## src/rtl/core_pkg.sv

```systemverilog
// Shared widths and operand/ROB-read record types for the rename/operand stage.
// The operand record is what the reservation station consumes; the ROB read record is what the ROB returns.
package core_pkg;

  localparam int NREG  = 32;
  localparam int TAG_W = 6;
  localparam int XLEN  = 32;
  localparam int REG_W = $clog2(NREG);

  typedef logic [TAG_W-1:0] tag_t;
  typedef logic [XLEN-1:0]  data_t;
  typedef logic [REG_W-1:0] reg_idx_t;

  typedef struct packed {
    logic  ready;
    tag_t  tag;
    data_t data;
  } operand_t;

  typedef struct packed {
    logic  valid;
    data_t data;
  } rob_rd_t;

  function automatic operand_t make_operand(input logic ready, input tag_t tag, input data_t data);
    operand_t w_res;
    w_res.ready = ready;
    w_res.tag   = tag;
    w_res.data  = data;
    return w_res;
  endfunction

endpackage

```

## src/rtl/arf_bank.sv

```systemverilog
// Architectural register file: NREG x XLEN flops, two async read ports, one write port.
// x0 is never written and always reads as zero.
import core_pkg::*;

module arf_bank (
  input  logic              clk,
  input  logic              reset,
  input  logic              i_we,
  input  logic [REG_W-1:0]  i_waddr,
  input  logic [XLEN-1:0]   i_wdata,
  input  logic [REG_W-1:0]  i_raddr1,
  input  logic [REG_W-1:0]  i_raddr2,
  output logic [XLEN-1:0]   o_rdata1,
  output logic [XLEN-1:0]   o_rdata2
);

  logic [XLEN-1:0] r_regs [NREG];

  // NOTE: the register file must read zero straight out of reset, so every entry
  // is cleared on reset and the array is built from flops rather than a RAM macro.
  // NOTE: sequential state is updated with non-blocking assignments only.
  always_ff @(posedge clk or posedge reset) begin
    if (reset) begin
      for (int i = 0; i < NREG; i++) begin
        r_regs[i] <= '0;
      end
    end else if (i_we && (i_waddr != '0)) begin
      r_regs[i_waddr] <= i_wdata;
    end
  end

  assign o_rdata1 = (i_raddr1 == '0) ? '0 : r_regs[i_raddr1];
  assign o_rdata2 = (i_raddr2 == '0) ? '0 : r_regs[i_raddr2];

endmodule

```

## src/rtl/register_status_table.sv

```systemverilog
// Rename/operand stage: per-register busy bit and newest-producer ROB tag, source resolution
// against ARF / commit bypass / ROB, dispatch renaming and commit retirement.
import core_pkg::*;

module register_status_table (
  input  logic              clk,
  input  logic              reset,
  input  logic              stall,
  input  logic              flush,
  input  logic [REG_W-1:0]  dc_rs1,
  input  logic [REG_W-1:0]  dc_rs2,
  input  logic [REG_W-1:0]  dc_rd,
  input  logic              dc_rd_we,
  input  logic [TAG_W-1:0]  free_entry,
  output logic [TAG_W-1:0]  tag1,
  output logic [TAG_W-1:0]  tag2,
  input  rob_rd_t           rob_data1,
  input  rob_rd_t           rob_data2,
  input  logic              commit_we,
  input  logic [5:0]        commit_dest,
  input  logic [TAG_W-1:0]  commit_tag,
  input  logic [XLEN-1:0]   commit_data,
  output operand_t          op1,
  output operand_t          op2
);

  logic [NREG-1:0]  r_busy;
  logic [TAG_W-1:0] r_map [NREG];

  logic [REG_W-1:0] w_cdest;
  logic             w_commit_ok;
  logic             w_dispatch;
  logic [XLEN-1:0]  w_arf1;
  logic [XLEN-1:0]  w_arf2;

  assign w_cdest     = commit_dest[REG_W-1:0];
  assign w_commit_ok = commit_we && !commit_dest[5] && (w_cdest != '0);
  assign w_dispatch  = !stall && !flush && dc_rd_we && (dc_rd != '0);

  arf_bank u_arf (
    .clk      (clk),
    .reset    (reset),
    .i_we     (w_commit_ok),
    .i_waddr  (w_cdest),
    .i_wdata  (commit_data),
    .i_raddr1 (dc_rs1),
    .i_raddr2 (dc_rs2),
    .o_rdata1 (w_arf1),
    .o_rdata2 (w_arf2)
  );

  // Commit clears busy only when it retires the newest producer; a same-cycle rename
  // is written after it so dispatch wins, and flush drops every in-flight mapping.
  always_ff @(posedge clk or posedge reset) begin
    if (reset) begin
      r_busy <= '0;
      for (int i = 0; i < NREG; i++) begin
        r_map[i] <= '0;
      end
    end else if (flush) begin
      r_busy <= '0;
    end else begin
      if (w_commit_ok && (r_map[w_cdest] == commit_tag)) begin
        r_busy[w_cdest] <= 1'b0;
      end
      if (w_dispatch) begin
        r_busy[dc_rd] <= 1'b1;
        r_map[dc_rd]  <= free_entry;
      end
    end
  end

  function automatic operand_t resolve(
    input logic [REG_W-1:0] rs,
    input logic             busy,
    input logic [TAG_W-1:0] map,
    input logic [XLEN-1:0]  arf,
    input rob_rd_t          rob,
    input logic             c_we,
    input logic [TAG_W-1:0] c_tag,
    input logic [XLEN-1:0]  c_data
  );
    operand_t w_res;
    if (rs == '0) begin
      w_res = make_operand(1'b1, '0, '0);
    end else if (!busy) begin
      w_res = make_operand(1'b1, '0, arf);
    end else if (c_we && (c_tag == map)) begin
      w_res = make_operand(1'b1, '0, c_data);
    end else if (rob.valid) begin
      w_res = make_operand(1'b1, '0, rob.data);
    end else begin
      w_res = make_operand(1'b0, map, '0);
    end
    return w_res;
  endfunction

  // Sources see the state before this cycle's rename, so rd==rsN needs no special case.
  assign tag1 = r_busy[dc_rs1] ? r_map[dc_rs1] : '0;
  assign tag2 = r_busy[dc_rs2] ? r_map[dc_rs2] : '0;

  assign op1 = resolve(dc_rs1, r_busy[dc_rs1], r_map[dc_rs1], w_arf1, rob_data1,
                       commit_we, commit_tag, commit_data);
  assign op2 = resolve(dc_rs2, r_busy[dc_rs2], r_map[dc_rs2], w_arf2, rob_data2,
                       commit_we, commit_tag, commit_data);

endmodule
```

## config.mk

```make
export PLATFORM = ihp-sg13g2
export DESIGN_NAME = register_status_table
export DESIGN_NICKNAME = d
export VERILOG_FILES = /design/src/rtl/core_pkg.sv /design/src/rtl/arf_bank.sv /design/src/rtl/register_status_table.sv
export SDC_FILE = /design/constraint.sdc
export NUM_CORES = 2
export LEC_CHECK = 0
export ABC_AREA = 1
export BUFFER_PORTS_ARGS = -buffer_cell sg13g2_buf_4
export CAP_MARGIN = 20
export CORE_MARGIN = 30
export CORE_UTILIZATION = 35
export CTS_BUF_LIST = sg13g2_buf_16
export CTS_CLUSTER_DIAMETER = 30
export DETAILED_ROUTE_END_ITERATION = 10
export RECOVER_POWER = 25
export REMOVE_ABC_BUFFERS = 1
export SYNTH_ARGS = -nofsm -noshare
export SYNTH_HDL_FRONTEND = slang
export SYNTH_SLANG_ARGS = --single-unit
```

## constraint.sdc

```tcl
create_clock -name clk -period 26 [get_ports clk]
set_input_delay 1.3 -clock clk [delete_from_list [all_inputs] [get_ports clk]]
set_output_delay 1.3 -clock clk [all_outputs]
set_load 0.05 [all_outputs]
```

* Yosys cells after proc, flatten, opt, wreduce, memory -nomap -nowiden
Index checks and enable logic that the tools add are counted.
W data, S select, Z words.
** Operators by class
- Magnitude comparators :: 12
- Eq/ne operators :: 3
- Mux-type cells :: 43
- Bitwise gates (word level) :: 8
- Reductions and logical operators :: 21
** Operators with widths (count)
- $bwmux W1024 :: 1
- $bmux W32 S5 :: 2
- $mux W39 :: 8
- $mux W32 :: 9
- $bwmux W192 :: 1
- $demux W32 S5 :: 1
- $bmux W6 S5 :: 3
- $mux W6 :: 9
- $and A32 B32 Y32 :: 1
- $not A32 Y32 :: 1
- $or A32 B32 Y32 :: 1
- $demux W6 S5 :: 1
- $ge A6 B6 Y1 const B :: 4
- $lt A5 B6 Y1 const B :: 4
- $not A5 Y6 :: 4
- $eq A6 B6 Y1 :: 3
- $logic_and A1 B1 Y1 :: 13
- $lt A6 B1 Y1 const B :: 2
- $bmux W1 S5 :: 2
- $demux W1 S5 :: 2
- $ge A5 B1 Y1 const B :: 2
- $logic_not A5 Y1 :: 2
- $reduce_bool A5 Y1 :: 2
- $mux W1 :: 4
- other kinds (3) :: 5
** Storage, ports and cells
- Register bits after elaboration :: 1248
- Input port bits :: 137
- Logic and storage cells :: 152

* Longest topological paths before layout
- Depth after elaboration :: 11
- Mapped depth :: 21

* Cells and area by module
Synthesis repeated with hierarchy kept, for this count alone.
** Unflattened totals
- Cell total of the unflattened synthesis :: 10591
- Area total of the unflattened synthesis :: 144458.6 µm²
** By module, submodules not included
- arf_bank :: instances 1, cells each 7881, area an instance 109717.0 µm²
- register_status_table :: instances 1, cells each 2710, area an instance 34741.6 µm²

* Worst setup path before layout
No wires, ideal clock.
- Path kind :: input to output
- Start point :: input port dc_rs2[2]
- End point :: output port op2[32] (netlist name)
- Arrival time :: 2.824 ns
- Data required time :: 24.700 ns
- Slack :: 21.876 ns
- Cell stages on the path :: 20
- Buffers on the path :: 6
- Cells stage by stage :: buf_16 > inv_8 > buf_16 > nor2_2 > buf_8 > buf_16 > a21oi_2 > o21ai_1 > nand2_2 > nor2_2 > nor2_2 > nand2_2 > nand2_2 > xnor2_1 > nor2b_1 > nand2_2 > buf_8 > nand2_2 > buf_8 > nor2_1
** RTL lines
- start: declaration :: line register_status_table.sv:11 : input logic [REG_W-1:0] dc_rs2,
- end: declaration :: line register_status_table.sv:24 : output operand_t op2

==> flow_summary.yaml <==
status:
  status: "finished with violations"
  violations: "fanout limit"
timing:
  layout_min_cycle_time_ps: 6520
  max_freq_ghz: 0.153
  final_hold_viol_count: 0
  setup_tns_ps: 0
  skew_ps: 23.4
  setup-violations-final: 0
  tightest_slew_ps: 827
  maxSlewHeadroom: 0.670
  finalMaxSlewViolations: 0
  drv_fanout: 1
  rsz0062_at_grt: "no"
  fin_crit_sh: 0.251
synthesis:
  ys_ff_latch: 1210
  yosysTopAreaCellShare: 0.440
  avgSynthCellArea_um2: 14.3
  yosysMostFrequentCell: "o21ai_1"
  ys_types: 34
  syn_area_mm2: 0.135
  ys.warnings.count: 1
  synth_ff_type: "dfrbpq_1"
  synthTopCellsByArea: "dfrbpq_1, o21ai_1, a21oi_1, nand2_1, nor2_1"
  synth_area_leader_cell: "dfrbpq_1"
  seq_area_frac_synth: 0.440
  synthCells: 9415
  ys_top_cells_by_count: "o21ai_1, a21oi_1, nand2_1"
place:
  dp_hpwl_um: 343000
  portBuffers: 226
  place.gp.congestion: 0.578
  placed_cell_area_mm2: 0.135
drt:
  vias_per_cell: 7.38
  drc: 0
  vias: 79500
  wl_metal2_um: 183000
  antenna_left: 0
  wl_metal4_um: 49700
  wl_metal3_um: 209000
  wire_per_inst_um: 41.6
  drt_pass1_iterations: 5
  wirelength_um: 448000
  drt_iter0_drc: 7695
run:
  cap_violations: 0
setup_path:
  critPathTopFamily: "buffers and inverters"
  crit_path_max_fanout: 8
  crit_chain: "buf_4 > buf_1 > buf_1 > buf_1 > nand2_2 > inv_2 > buf_1 > a21oi_1 > nand3_1 > nand3_1 > nand2_2 > nand2_2 > nand3_1 > nand2_1 > nor2_2 > nand2_2 > buf_1 > buf_1 > nor3_2 > nor2_1 > a21oi_2 > buf_4"
  cp_num_buf_inv: 9
  setup.worst_path.end_class: "output pin"
  crit_type: "in -> out"
  cpPeakStageDelay_ps: 380
  slowest_stage: "buf_1"
  crit_path_start_kind: "primary input"
  cpMostUsedCell: "buf_1"
  cp.required_ps: 24700
  arrival_ps: 5220
grt:
  overflow: 0
  antenna_found_initial: 2
  grt_pass1_vias: 74600
  track_usage: 0.119
  grt_pass1_wl_um: 630000
  grt_max_degree: 17
final_layout:
  n_antenna_cell: 0
  ff_latch_area_mm2: 0.0593
  multi_input_area_mm2: 0.0588
  fin_nets: 10600
  drive_above_1_share: 0.0981
  post-route-cell-area_mm2: 0.158
  fillCellCount: 23500
  area_growth_pct: 17.0
clock_network:
  cts-root-buf: "buf_16"
  cts.repair.resized: 0
  hold_buffers: 0
  clock_sinks: 1210
  clk_latency_ps: 460
  cts_setup_buffers: 0
  clock_tree.buffer_depth: 4
  cts_made_buffers: 414
  cts_max_level: 6
  clkTransAtPathRegs_ps: 20
  cts_tree: "built"
floorplanning:
  dieArea_mm2: 0.463
  die_w_um: 681
  floorplan.initialDensity: 0.351
  ioPinCount: 227
  die_y_um: 681
  taps: 0
  core_mm2: 0.384
  rows: 164
power:
  power_density_mw_per_mm2: 46.6
  irDropWorstVdd_uv: 1790
  p_leak_nw: 15300
min_path:
  hold_class: "reg -> reg"
worst reg2reg max path: stages, from the launching register on:
cell and delay [ps]:
dfrbpq_1 210, a22oi_1 110, a21oi_1 200, nor4_2 290, nand2_1 90, nand2_1 50
nand2_1 60, nor2_2 230, buf_1 210, buf_1 170, buf_1 190, nand3_1 130
nand2_1 80, a21oi_1 70
stage by stage:
stage	utilization	instances	worst slack [ps]	power (mW)	hold WS [ps]
CTS	0.411	10800	19580	7.30	288
detailed placement	0.352	10100	19590	3.76	281
floorplan	-	8440	4250	3.65	258
finish	0.410	10800	19480	7.36	289
global route	0.410	10800	19320	7.51	304
global placement	0.352	10100	19640	3.73	279
sequential cells by signal, summed over array words and instances, names as in the netlist:
name,cells
u_arf.r_regs,992
r_map,186
r_busy,32
final cells by class:
cell class / instances / area share
sequential: 1210 / 0.376
timing repair buffer: 1645 / 0.0858
multi-input combinational: 6589 / 0.373
clock inverter: 233 / 0.0113
clock buffer: 458 / 0.132
inverter: 641 / 0.0231
power by group:
part | internal (mW) | switching [mW] | total, mW
Clock | 2.60 | 0.970 | 3.59
Combinational | 0.250 | 0.485 | 0.736
Sequential | 2.89 | 0.148 | 3.04
cell families after synthesis:
kind of cell,synth area share
compound gates,0.253
xor+xnor,0.000646
buf+inv,0.124
flops,0.440
mux,0.00175
simple gates,0.181
routing by layer:
layer | vias up | part of all wire | track usage
Metal1 | 35500 | - | -
Metal2 | 37800 | 0.41 | 0.257
Metal3 | 5766 | 0.47 | 0.204
Metal4 | 399 | 0.11 | 0.0181
Metal5 | - | 0.014 | 0.00377
cell usage in the layout (no fill, tap or decap), types with 73 or more instances in the layout:
cell      count
a21oi_1    1360
a221oi_1    139
a22oi_1     379
buf_1      1425
buf_16      458
buf_4       219
dfrbpq_1   1210
inv_1       685
inv_2       103
inv_4        83
nand2_1    1298
nand2b_1    133
nand3_1     465
nor2_1      822
nor3_1       73
o21ai_1    1543
path summary, 6_finish.rpt:
| kind | startpoint | endpoint | slack, ps | cells after the start |
|---|---|---|---|---|
| max in group asynchronous | reset | u_arf.r_regs[905] | 21650 | 13 |
| min in group asynchronous | reset | r_map[28] | 1670 | 3 |
| worst min register to register | u_arf.r_regs[893] | u_arf.r_regs[893] | 290 | 2 |
| worst max register to register | r_map[156] | r_busy[11] | 23770 | 13 |
| worst min-delay path | u_arf.r_regs[893] | u_arf.r_regs[893] | 290 | 2 |
| worst max-delay path | dc_rs1[0] | op1[5] | 19480 | 22 |
(Power assumes the default switching activity.)
